--- config.mk ---
export PLATFORM = ihp-sg13g2
export DESIGN_NAME = ahb_bus_matrix_input_stage_s1_flat
export DESIGN_NICKNAME = d
export VERILOG_FILES = /design/src/rtl/ahb_bus_matrix_input_stage_s1_if.sv /design/src/rtl/ahb_bus_matrix_input_stage_s1.sv /design/src/flat_wrapper.sv
export SDC_FILE = /design/constraint.sdc
export NUM_CORES = 1
export LEC_CHECK = 0
export ABC_CLOCK_PERIOD_IN_PS = 900
export BUFFER_PORTS_ARGS = -buffer_cell sg13g2_buf_2
export CORE_MARGIN = 22
export CORE_UTILIZATION = 35
export CTS_BUF_LIST = sg13g2_buf_8
export DETAILED_ROUTE_END_ITERATION = 10
export PLACE_DENSITY = 0.71
export RECOVER_POWER = 25
export SLEW_MARGIN = 20
export SYNTH_ARGS = -nofsm -noshare
export SYNTH_HDL_FRONTEND = slang
export SYNTH_SLANG_ARGS = --single-unit
--- constraint.sdc ---
create_clock -name HCLK -period 0.9 [get_ports HCLK]
set_input_delay 0.09 -clock HCLK [delete_from_list [all_inputs] [get_ports HCLK]]
set_output_delay 0.09 -clock HCLK [all_outputs]
set_load 0.005 [all_outputs]
--- src/rtl/ahb_bus_matrix_input_stage_s1_if.sv ---
// ----------------------------------------------------------------------------
// ahb_bus_matrix_input_stage_s1_if
// AHB slave-port signal bundle between an external AHB master and the S1
// input stage of the bus matrix.
//   master modport : drives address/control (HSELS..HAUSERS) and bus HREADYS,
//                    receives HREADYOUTS / HRESPS.
//   slave  modport : the input stage; the mirror image of master.
// ----------------------------------------------------------------------------
interface ahb_bus_matrix_input_stage_s1_if #(
  parameter int ADDR_W = 32,
  parameter int USER_W = 32
) ();
  logic              HSELS;
  logic [ADDR_W-1:0] HADDRS;
  logic [1:0]        HTRANSS;
  logic              HWRITES;
  logic [2:0]        HSIZES;
  logic [2:0]        HBURSTS;
  logic [3:0]        HPROTS;
  logic              HMASTLOCKS;
  logic [USER_W-1:0] HAUSERS;
  logic              HREADYS;
  logic              HREADYOUTS;
  logic [1:0]        HRESPS;

  modport master (
    output HSELS, HADDRS, HTRANSS, HWRITES, HSIZES, HBURSTS, HPROTS,
           HMASTLOCKS, HAUSERS, HREADYS,
    input  HREADYOUTS, HRESPS
  );

  modport slave (
    input  HSELS, HADDRS, HTRANSS, HWRITES, HSIZES, HBURSTS, HPROTS,
           HMASTLOCKS, HAUSERS, HREADYS,
    output HREADYOUTS, HRESPS
  );
endinterface

--- src/rtl/ahb_bus_matrix_input_stage_s1.sv ---
// ----------------------------------------------------------------------------
// ahb_bus_matrix_input_stage_s1
// Input stage for bus-matrix slave port S1. When the output stage selected by
// the decoder is not granting this port at an address phase, the transfer is
// captured, the master is stalled, and the captured transfer is replayed to
// the decoder until the output stage accepts it. Otherwise the address phase
// passes straight through with no added latency.
// Ports:
//   HCLK, HRESETn        : clock, asynchronous active-low reset
//   ahb (slave modport)  : AHB address/control from the master, ready/resp back
//   active_in            : output stage is granting this port
//   readyout_in, resp_in : data-phase ready/response from the decoder
//   sel_in .. auser_in   : address phase presented to the decoder
//   held_tran            : holding register occupied
// ----------------------------------------------------------------------------
module ahb_bus_matrix_input_stage_s1 #(
  parameter int ADDR_W = 32,
  parameter int USER_W = 32
) (
  input  logic                            HCLK,
  input  logic                            HRESETn,
  ahb_bus_matrix_input_stage_s1_if.slave  ahb,
  input  logic                            active_in,
  input  logic                            readyout_in,
  input  logic [1:0]                      resp_in,
  output logic                            sel_in,
  output logic [ADDR_W-1:0]               addr_in,
  output logic [1:0]                      trans_in,
  output logic                            write_in,
  output logic [2:0]                      size_in,
  output logic [2:0]                      burst_in,
  output logic [3:0]                      prot_in,
  output logic                            lock_in,
  output logic [USER_W-1:0]               auser_in,
  output logic                            held_tran
);

  typedef enum logic [0:0] {
    ST_EMPTY = 1'b0,
    ST_HELD  = 1'b1
  } state_t;

  state_t            state_r;
  state_t            state_s;
  logic              trans_req_s;

  logic [ADDR_W-1:0] hold_addr_r;
  logic [1:0]        hold_trans_r;
  logic              hold_write_r;
  logic [2:0]        hold_size_r;
  logic [2:0]        hold_burst_r;
  logic [3:0]        hold_prot_r;
  logic              hold_lock_r;
  logic [USER_W-1:0] hold_auser_r;

  // A real transfer (NONSEQ/SEQ) is starting on this port this cycle.
  assign trans_req_s = ahb.HSELS & ahb.HTRANSS[1] & ahb.HREADYS;

  // Capture every starting transfer; only replayed if the stage enters HELD.
  always_ff @(posedge HCLK or negedge HRESETn) begin
    if (!HRESETn) begin
      hold_addr_r  <= {ADDR_W{1'b0}};
      hold_trans_r <= 2'b00;
      hold_write_r <= 1'b0;
      hold_size_r  <= 3'b000;
      hold_burst_r <= 3'b000;
      hold_prot_r  <= 4'b0000;
      hold_lock_r  <= 1'b0;
      hold_auser_r <= {USER_W{1'b0}};
    end else if (trans_req_s) begin
      hold_addr_r  <= ahb.HADDRS;
      hold_trans_r <= ahb.HTRANSS;
      hold_write_r <= ahb.HWRITES;
      hold_size_r  <= ahb.HSIZES;
      hold_burst_r <= ahb.HBURSTS;
      hold_prot_r  <= ahb.HPROTS;
      hold_lock_r  <= ahb.HMASTLOCKS;
      hold_auser_r <= ahb.HAUSERS;
    end
  end

  // Hold-state register.
  always_ff @(posedge HCLK or negedge HRESETn) begin
    if (!HRESETn) begin
      state_r <= ST_EMPTY;
    end else begin
      state_r <= state_s;
    end
  end

  // Next-state: a new ungranted transfer wins over acceptance of the held one.
  always_comb begin
    state_s = state_r;
    case (state_r)
      ST_EMPTY: begin
        if (trans_req_s && !active_in) begin
          state_s = ST_HELD;
        end else begin
          state_s = ST_EMPTY;
        end
      end
      ST_HELD: begin
        if (trans_req_s && !active_in) begin
          state_s = ST_HELD;
        end else if (active_in && readyout_in) begin
          state_s = ST_EMPTY;
        end else begin
          state_s = ST_HELD;
        end
      end
      default: state_s = ST_EMPTY;
    endcase
  end

  assign held_tran = (state_r == ST_HELD);

  // Decoder-side address mux and master-side response masking.
  always_comb begin
    sel_in         = ahb.HSELS;
    addr_in        = ahb.HADDRS;
    trans_in       = ahb.HTRANSS;
    write_in       = ahb.HWRITES;
    size_in        = ahb.HSIZES;
    burst_in       = ahb.HBURSTS;
    prot_in        = ahb.HPROTS;
    lock_in        = ahb.HMASTLOCKS;
    auser_in       = ahb.HAUSERS;
    ahb.HREADYOUTS = readyout_in;
    ahb.HRESPS     = resp_in;
    if (held_tran) begin
      sel_in         = 1'b1;
      addr_in        = hold_addr_r;
      trans_in       = hold_trans_r;
      write_in       = hold_write_r;
      size_in        = hold_size_r;
      burst_in       = hold_burst_r;
      prot_in        = hold_prot_r;
      lock_in        = hold_lock_r;
      auser_in       = hold_auser_r;
      ahb.HREADYOUTS = 1'b0;
      ahb.HRESPS     = 2'b00;
    end else begin
      ahb.HREADYOUTS = readyout_in;
      ahb.HRESPS     = resp_in;
    end
  end

endmodule

--- src/flat_wrapper.sv ---
// flat-port wrapper written by rule: the top's interface ports become plain ports
module ahb_bus_matrix_input_stage_s1_flat 
#(
  parameter int ADDR_W = 32,
  parameter int USER_W = 32
)
  (HCLK, HRESETn, active_in, readyout_in, resp_in, sel_in, addr_in, trans_in, write_in, size_in, burst_in, prot_in, lock_in, auser_in, held_tran, ahb_HSELS, ahb_HADDRS, ahb_HTRANSS, ahb_HWRITES, ahb_HSIZES, ahb_HBURSTS, ahb_HPROTS, ahb_HMASTLOCKS, ahb_HAUSERS, ahb_HREADYS, ahb_HREADYOUTS, ahb_HRESPS);
  ahb_bus_matrix_input_stage_s1_if #(.ADDR_W(ADDR_W), .USER_W(USER_W)) ahb_i ();
  input  logic HCLK;
  input  logic HRESETn;
  input  logic active_in;
  input  logic readyout_in;
  input  logic [1:0] resp_in;
  output logic sel_in;
  output logic [ADDR_W-1:0] addr_in;
  output logic [1:0] trans_in;
  output logic write_in;
  output logic [2:0] size_in;
  output logic [2:0] burst_in;
  output logic [3:0] prot_in;
  output logic lock_in;
  output logic [USER_W-1:0] auser_in;
  output logic held_tran;
  input wire logic [$bits(ahb_i.HSELS)-1:0] ahb_HSELS;
  input wire logic [$bits(ahb_i.HADDRS)-1:0] ahb_HADDRS;
  input wire logic [$bits(ahb_i.HTRANSS)-1:0] ahb_HTRANSS;
  input wire logic [$bits(ahb_i.HWRITES)-1:0] ahb_HWRITES;
  input wire logic [$bits(ahb_i.HSIZES)-1:0] ahb_HSIZES;
  input wire logic [$bits(ahb_i.HBURSTS)-1:0] ahb_HBURSTS;
  input wire logic [$bits(ahb_i.HPROTS)-1:0] ahb_HPROTS;
  input wire logic [$bits(ahb_i.HMASTLOCKS)-1:0] ahb_HMASTLOCKS;
  input wire logic [$bits(ahb_i.HAUSERS)-1:0] ahb_HAUSERS;
  input wire logic [$bits(ahb_i.HREADYS)-1:0] ahb_HREADYS;
  output wire logic [$bits(ahb_i.HREADYOUTS)-1:0] ahb_HREADYOUTS;
  output wire logic [$bits(ahb_i.HRESPS)-1:0] ahb_HRESPS;
  assign ahb_i.HSELS = ahb_HSELS;
  assign ahb_i.HADDRS = ahb_HADDRS;
  assign ahb_i.HTRANSS = ahb_HTRANSS;
  assign ahb_i.HWRITES = ahb_HWRITES;
  assign ahb_i.HSIZES = ahb_HSIZES;
  assign ahb_i.HBURSTS = ahb_HBURSTS;
  assign ahb_i.HPROTS = ahb_HPROTS;
  assign ahb_i.HMASTLOCKS = ahb_HMASTLOCKS;
  assign ahb_i.HAUSERS = ahb_HAUSERS;
  assign ahb_i.HREADYS = ahb_HREADYS;
  assign ahb_HREADYOUTS = ahb_i.HREADYOUTS;
  assign ahb_HRESPS = ahb_i.HRESPS;
  ahb_bus_matrix_input_stage_s1 #(.ADDR_W(ADDR_W), .USER_W(USER_W)) u_core (.HCLK(HCLK), .HRESETn(HRESETn), .ahb(ahb_i), .active_in(active_in), .readyout_in(readyout_in), .resp_in(resp_in), .sel_in(sel_in), .addr_in(addr_in), .trans_in(trans_in), .write_in(write_in), .size_in(size_in), .burst_in(burst_in), .prot_in(prot_in), .lock_in(lock_in), .auser_in(auser_in), .held_tran(held_tran));
endmodule
==> impl_metrics.toml, run 1 <==
[die]
chipWidth_um = 185
core_sq_mm = 0.0197
dieArea_sq_mm = 0.0343
die_h_um = 185
nWellTaps = 0
rows = 37
ios = 169
start_util_pct = 35.4

[final_layout]
layout_commonest_cell = "buf_2"
syn_to_final_growth_pct = 36.8
layout_common_cells = "buf_2, mux2_1, dfrbpq_1"
multiInputGateArea_sq_mm = 0.00289
fill_cells = 1100
drive_gt1_share_pct = 45.2
seqCellArea_sq_mm = 0.00387
instances_no_fill = 480
diodes = 0
nets = 567

[clocking]
cts_buffer_depth = 2
cts_tree = "built"
cts_root_buf = "buf_8"
worstSkewPairLatency_ps = 220
cts.clk_slew.worst_paths_ps = 30
htree_levels = 4
cts_buffers = 17
cts_sinks = 79

[global_routing]
grt_antenna_before_repair = 0
gr-usage-all-layers_pct = 6.12
grt.overflow.total = 0
grt_pass1_wl_um = 22700
first_global_vias = 3181
grt_max_degree = 17

[pwr]
p_total_mw = 9.60
power.leakage_nw = 720
power_density_mw_per_mm2 = 1000
ir_drop_uv = 7700

[critical_path]
crit_type = "flop to primary output"
worstPathRequired_ps = 810
endpoint_kind = "primary output"
critPathTopFamily = "buffers and inverters"
slowest_stage = "dfrbpq_2"
crit_buf_inv = 3
slowest_delay_ps = 200
critPathMaxFanout = 8
arrival_ps = 890
cp_cell_sequence = "buf_8, buf_4, mux2_1, buf_2"
worstSetupStartpointType = "flop"

[sta]
timing.final.ws_setup_ps = -83.5
tightest_slew_ps = 243
whs_ps = 47.3
slew_viol_final = 0
max_freq_ghz = 1.02
setup_viol = 79
slew_headroom_pct = 90.3
fin_tns_setup_ps = -4270
fin_crit_ps = 983
drv_fanout = 1
hold_viol = 0
period_share_pct = 109
finClkSkew_ps = 0
rsz0062_at_grt = "yes"

[synthesis]
synth.avg_cell_area_sq_um = 26.8
ys_seq_elements = 79
syn_nets = 347
yosysSeqAreaShare_pct = 55.4
synthCells = 261
synthesis.area_sq_mm = 0.00699
ys_warn_count = 1
synthDistinctLibCells = 12

[route]
wl_um = 15600
metal2_length_um = 8520
drc = 0
via_per_inst = 5.69
ant_nets = 0
drtIter0Drc = 120
num_vias = 2730
metal3_length_um = 6920
first_pass_iters = 4
drt-wirelength-per-cell_um = 32.5
dr_wl_metal4_um = 139

[run_status]
violations = "fanout limit, setup timing"
status = "finished with violations"

[place]
detailedPlacementHpwl_um = 12800
port_buffers = 168
routabilityCongestion = 0.550
dp.cells = 460
pre_cts_ws_ps = 43.0

[job]
cap_viol_max_count = 0

[min_path]
hold_path_class = "input pin to flop"
## registers in the layout (all words and copies together) (netlist names)
register and count:
u_core.hold_addr_r 32, u_core.hold_size_r 3, u_core.hold_trans_r 2, u_core.hold_write_r 1, u_core.hold_auser_r 32, u_core.held_tran 1
u_core.hold_prot_r 4, u_core.hold_lock_r 1, u_core.hold_burst_r 3
## layer usage
metal / vias up / global-route usage (%) / share of wire, %
Metal3: 18 / 9.85 / 44
Metal1: 1460 / - / -
Metal5: - / 0 / 0
Metal2: 1252 / 15.2 / 55
Metal4: 0 / 0.0799 / 0.89
## final timing paths
| kind | slack, ps | to | startpoint | cells past startpoint |
|---|---|---|---|---|
| max in group asynchronous | 130 | u_core.held_tran | HRESETn | 3 |
| setup reg to reg | 220 | u_core.held_tran | u_core.held_tran | 4 |
| min in group asynchronous | 200 | u_core.hold_auser_r[15] | HRESETn | 1 |
| hold / removal | 50 | u_core.held_tran | active_in | 2 |
| setup / recovery | -80 | trans_in[1] | u_core.held_tran | 4 |
| hold reg to reg | 300 | u_core.hold_trans_r[1] | u_core.hold_trans_r[1] | 1 |
## what timing repair did
action | in CTS | in global routing
setup buffers | 2 | 1
cloned | 0 | 0
resized for setup | 31 | 5
endpoints found under the setup margin | 82 | 80
hold buffers | 0 | 0
## final cells by class
class	count	share of cell area (%)
Clock buffer	17	4.19
Sequential cell	79	40.5
Inverter	1	0.0569
Multi-Input combinational cell	163	30.2
Clock inverter	1	0.0569
Timing Repair Buffer	219	25.0
## worst register-to-register path, stage delays in order (launching register included)
cell	delay [ps]
dfrbpq_2	200
buf_8	110
buf_4	110
inv_1	30
a22oi_1	90
## report_power, final
part           switching [mW]  internal [mW]
combinational           0.540           1.09
sequential              0.215           5.50
clock                   0.881           1.38
total                    1.64           7.97
## stage by stage
stage,util (%),area [sq um]
after global routing,48.4,9560
after CTS,48.7,9610
after floorplan,-,6990
after detailed placement,45.5,8970
final,48.4,9560
after global placement,45.5,8970
## synthesized netlist by cell type
cell type | n | share of area [%]
a22oi_1 | 1 | 0.16
or2_1 | 2 | 0.26
nor2b_1 | 3 | 0.39
buf_8 | 2 | 0.67
dfrbpq_1 | 79 | 55
mux2_1 | 155 | 40
nand3_1 | 1 | 0.13
buf_2 | 8 | 1.0
buf_4 | 7 | 1.5
buf_1 | 1 | 0.10
inv_1 | 1 | 0.078
nand2b_1 | 1 | 0.13
## cell families after synthesis
group | synth area share [%]
AOI/OAI and AO/OA | 0.155
buffers and inverters | 3.35
DFF | 55.4
muxes | 40.2
and+or+nand+nor | 0.908
(Power assumes the default switching activity.)
==> run 2, diff against run 1 <==
--- a/config.mk
+++ b/config.mk
@@ -5,12 +5,13 @@
 export SDC_FILE = /design/constraint.sdc
 export NUM_CORES = 1
 export LEC_CHECK = 0
-export ABC_CLOCK_PERIOD_IN_PS = 900
+export ABC_CLOCK_PERIOD_IN_PS = 1000
 export BUFFER_PORTS_ARGS = -buffer_cell sg13g2_buf_2
 export CORE_MARGIN = 22
 export CORE_UTILIZATION = 35
-export CTS_BUF_LIST = sg13g2_buf_8
+export CTS_BUF_LIST = sg13g2_buf_16
 export DETAILED_ROUTE_END_ITERATION = 10
+export HOLD_SLACK_MARGIN = 0.05
 export PLACE_DENSITY = 0.71
 export RECOVER_POWER = 25
 export SLEW_MARGIN = 20
==> constraint.sdc (replaced) <==
create_clock -name HCLK -period 1 [get_ports HCLK]
set_input_delay 0.1 -clock HCLK [delete_from_list [all_inputs] [get_ports HCLK]]
set_output_delay 0.1 -clock HCLK [all_outputs]
set_load 0.005 [all_outputs]
==> impl_metrics.toml, run 2 (same netlist as run 1, synthesis figures left out) <==
[run_status]
status = "finished with violations"
violations = "fanout limit, setup timing"

[route]
via_per_inst = 5.58
drc = 0
wl_um = 15600
ant_nets = 0
drt-wirelength-per-cell_um = 31.8
num_vias = 2740
first_pass_iters = 4
drtIter0Drc = 99

[sta]
whs_ps = 85.1
tightest_slew_ps = 226
rsz0062_at_grt = "yes"
max_freq_ghz = 0.981
drv_fanout = 1
timing.final.ws_setup_ps = -19.8
fin_crit_ps = 1020
slew_headroom_pct = 91.0
period_share_pct = 102
fin_tns_setup_ps = -218
hold_viol = 0
setup_viol = 36
finClkSkew_ps = 0
slew_viol_final = 0

[final_layout]
syn_to_final_growth_pct = 43.6
design_area_sq_mm = 0.0100
nets = 578
layout_common_cells = "buf_2, mux2_1, dfrbpq_1"
layout_commonest_cell = "buf_2"
largestRegisters = "u_core.hold_addr_r: 32 flops, u_core.hold_auser_r: 32 flops, u_core.hold_prot_r: 4 flops"
drive_gt1_share_pct = 43.4
diodes = 0

[clocking]
cts_tree = "built"
cts.clk_slew.worst_paths_ps = 20
cts_buffers = 17
worstSkewPairLatency_ps = 210
cts_sinks = 79
cts_buffer_depth = 2
cts_root_buf = "buf_16"
htree_levels = 4

[pwr]
sw_frac_of_total_pct = 16.6
seqPwrFrac_pct = 51.1
power.leakage_nw = 702
ir_drop_uv = 7220
clkPwrFrac_pct = 34.2
p_comb_share_pct = 14.8
power_density_mw_per_mm2 = 1000
p_switching_mw = 1.67
p_total_mw = 10.1
intPower_mw = 8.41

[global_routing]
grt-busiest-layer = "Metal2"
grt.overflow.total = 0
grt_pass1_wl_um = 23000
use_metal2_pct = 15.8
metal4_usage_pct = 0
use_metal3_pct = 9.47
grt_antenna_before_repair = 0
grt_max_degree = 17
gr-usage-all-layers_pct = 6.13
first_global_vias = 3178

[critical_path]
slowest_delay_ps = 250
reg2reg_slack_ps = 370
crit_type = "flop to primary output"
worstSetupStartpointType = "flop"
r2r_cells = 3
r2r_start = "u_core.held_tran"
endpoint_kind = "primary output"
cp_cell_sequence = "buf_1, buf_8, mux2_1, buf_2"
critPathMaxFanout = 8
startpoint = "u_core.held_tran"
worstPathRequired_ps = 900
r2r-end = "u_core.held_tran"
slowest_stage = "dfrbpq_2"
arrival_ps = 920

[die]
core_sq_mm = 0.0197
dieArea_sq_mm = 0.0343
start_util_pct = 35.4
nWellTaps = 0
die_h_um = 185
chipWidth_um = 185
rows = 37
ios = 169

[place]
port_buffers = 168
place_area_sq_mm = 0.00890
detailedPlacementHpwl_um = 12800
routabilityCongestion = 0.557

[min_path]
worstHoldPathCells = 2
min_to = "u_core.hold_size_r[0]"
hp-start = "ahb_HSIZES[0]"
hold_path_class = "input pin to flop"

[job]
cap_viol_max_count = 0
run 2: cell types whose count changed in the layout (fill, tap and decap cells not counted):
cell           delta
buf_8            -28
buf_16           +21
buf_1             +9
dlygate4sd3_1     +6
buf_2             +4
buf_4             -1
run 2: per-stage QoR:
step	cells	setup slack, ps	util (%)
floorplan	261	254	-
global placement	463	92.5	45.1
detailed placement	463	81.2	45.1
CTS	486	-36.0	50.5
global route	491	-91.4	50.9
finish	491	-19.8	50.9
run 2: worst max path at each step:
stage | cells after the start | slack [ps] | to
floorplan | 3 | 250 | addr_in[0]
global placement | 4 | 90 | addr_in[18]
detailed placement | 4 | 80 | auser_in[9]
CTS | 4 | -40 | auser_in[9]
global route | 4 | -90 | auser_in[8]
finish | 4 | -20 | addr_in[27]
run 2: area by class of cell:
class / count / area, sq um
fill: 1077 / 9700
multi-input combinational: 163 / 2890
inverter: 1 / 5.44
timing repair buffer: 230 / 2500
clock buffer: 17 / 771
sequential: 79 / 3870
clock inverter: 1 / 5.44
run 2: critical path: cells and delay by family, from the launching register on:
kind                   cells  cell delay [ps]
flip-flops                 1              250
multiplexers               1              160
buffers and inverters      3              300
run 2: metal layers:
| layer | up-vias | share of wire [%] | wire, um |
|---|---|---|---|
| Metal5 | - | 0 | 0 |
| Metal4 | 0 | 0.13 | 21 |
| Metal2 | 1262 | 57 | 8940 |
| Metal1 | 1469 | - | - |
| Metal3 | 9 | 43 | 6640 |
run 2: repair_timing:
action	in CTS	in global routing
setup endpoints to repair	78	78
hold buffers	2	4
endpoints found under the hold margin	1	4
gates resized for setup	20	4
setup buffers	3	1
run 2: power groups by stage:
stage               combinational (mW)  clock [mW]  sequential, mW
detailed placement                1.39           0            5.18
floorplan                        0.752           0            5.11
global route                      1.62        3.62            5.20
global placement                  1.36           0            5.17
finish                            1.49        3.44            5.15
CTS                               1.50        3.50            5.16
==> run 3, diff against run 2 <==
--- a/config.mk
+++ b/config.mk
@@ -18,3 +18,4 @@
 export SYNTH_ARGS = -nofsm -noshare
 export SYNTH_HDL_FRONTEND = slang
 export SYNTH_SLANG_ARGS = --single-unit
+export TNS_END_PERCENT = 20
==> impl_metrics.toml, run 3 (same netlist as run 1, synthesis figures left out) <==
[critical_path]
critPathMaxFanout = 7
worstSetupStartpointType = "flop"
crit_type = "flop to primary output"
endpoint_kind = "primary output"
worstPathRequired_ps = 900
arrival_ps = 910

[final_layout]
drive_gt1_share_pct = 43.5
instances_no_fill = 490
nets = 577
syn_to_final_growth_pct = 42.5
layout_commonest_cell = "buf_2"
utilization_pct = 50.5
diodes = 0
layout_common_cells = "buf_2, mux2_1, dfrbpq_1"
design_area_sq_mm = 0.00996
largestRegisters = "u_core.hold_addr_r: 32 flops, u_core.hold_auser_r: 32 flops, u_core.hold_prot_r: 4 flops"

[sta]
whs_ps = 85.5
tightest_slew_ps = 224
hold_viol = 0
fin_tns_setup_ps = -98.6
rsz0062_at_grt = "yes"
drv_fanout = 1
slew_viol_final = 0
fin_crit_ps = 1010
finClkSkew_ps = 0
slew_headroom_pct = 91.0
max_freq_ghz = 0.990
setup_viol = 29
timing.final.ws_setup_ps = -9.86
period_share_pct = 101

[clocking]
cts.clk_slew.worst_paths_ps = 20
cts_buffers = 17
worstSkewPairLatency_ps = 210
cts_tree = "built"
htree_levels = 4
cts_sinks = 79
cts_root_buf = "buf_16"
cts_buffer_depth = 2

[route]
drc = 0
wl_um = 15500
num_vias = 2721
ant_nets = 0
via_per_inst = 5.55
drtIter0Drc = 115
drt-wirelength-per-cell_um = 31.7
first_pass_iters = 4

[place]
routabilityCongestion = 0.557
place_area_sq_mm = 0.00890
dp.cells = 463
pre_cts_ws_ps = 81.2
port_buffers = 168
detailedPlacementHpwl_um = 12800

[global_routing]
grt_max_degree = 17
gr-usage-all-layers_pct = 6.12
grt_pass1_wl_um = 23000
grt_antenna_before_repair = 0
first_global_vias = 3172
grt.overflow.total = 0

[die]
dieArea_sq_mm = 0.0343
chipWidth_um = 185
die_h_um = 185
core_sq_mm = 0.0197
ios = 169
rows = 37
start_util_pct = 35.4
nWellTaps = 0

[run_status]
violations = "fanout limit, setup timing"
status = "finished with violations"

[pwr]
power.leakage_nw = 705
power_density_mw_per_mm2 = 1010
ir_drop_uv = 7230
p_total_mw = 10.1

[min_path]
hold_path_class = "input pin to flop"

[job]
cap_viol_max_count = 0
run 3: area by class of cell:
type,count,area (sq um)
clock buffers,17,771
fillers,1084,9780
multi-input cells,163,2890
inverters,1,5.44
repair buffers,229,2420
clock inverters,1,5.44
flip-flops and latches,79,3870
run 3: final timing paths:
path	from	to	slack (ps)	cells after the start
worst max-delay path	u_core.held_tran	addr_in[21]	-10	3
worst min-delay path	ahb_HADDRS[17]	u_core.hold_addr_r[17]	90	2
worst min register to register	u_core.hold_trans_r[1]	u_core.hold_trans_r[1]	300	1
worst max register to register	u_core.held_tran	u_core.held_tran	360	3
min in group asynchronous	HRESETn	u_core.hold_auser_r[15]	240	1
max in group asynchronous	HRESETn	u_core.hold_addr_r[15]	240	3
run 3: report_power, final:
| group | internal (mW) | switching, mW | total [mW] |
|---|---|---|---|
| sequential | 4.96 | 0.191 | 5.15 |
| combinational | 0.977 | 0.482 | 1.46 |
| clock | 2.45 | 0.993 | 3.44 |
run 3: layer usage:
metal   wire (um)  vias to the layer above  GRT usage, %
Metal1          -                     1466             -
Metal2       8910                     1248          15.8
Metal3       6610                        7          9.45
Metal4         17                        0             0
Metal5          0                        -             0
run 3: repair_timing:
item / 4_1_cts / 5_1_grt
hold endpoints to repair: 1 / 4
pin swaps: 0 / 0
hold buffers: 2 / 4
setup buffers: 3 / 0
setup endpoints to repair: 78 / 78
resized for setup: 16 / 3
run 3: worst max-delay path, stage by stage (launching register included):
cell,delay (ps)
dfrbpq_2,250
buf_2,170
mux2_1,190
buf_2,90
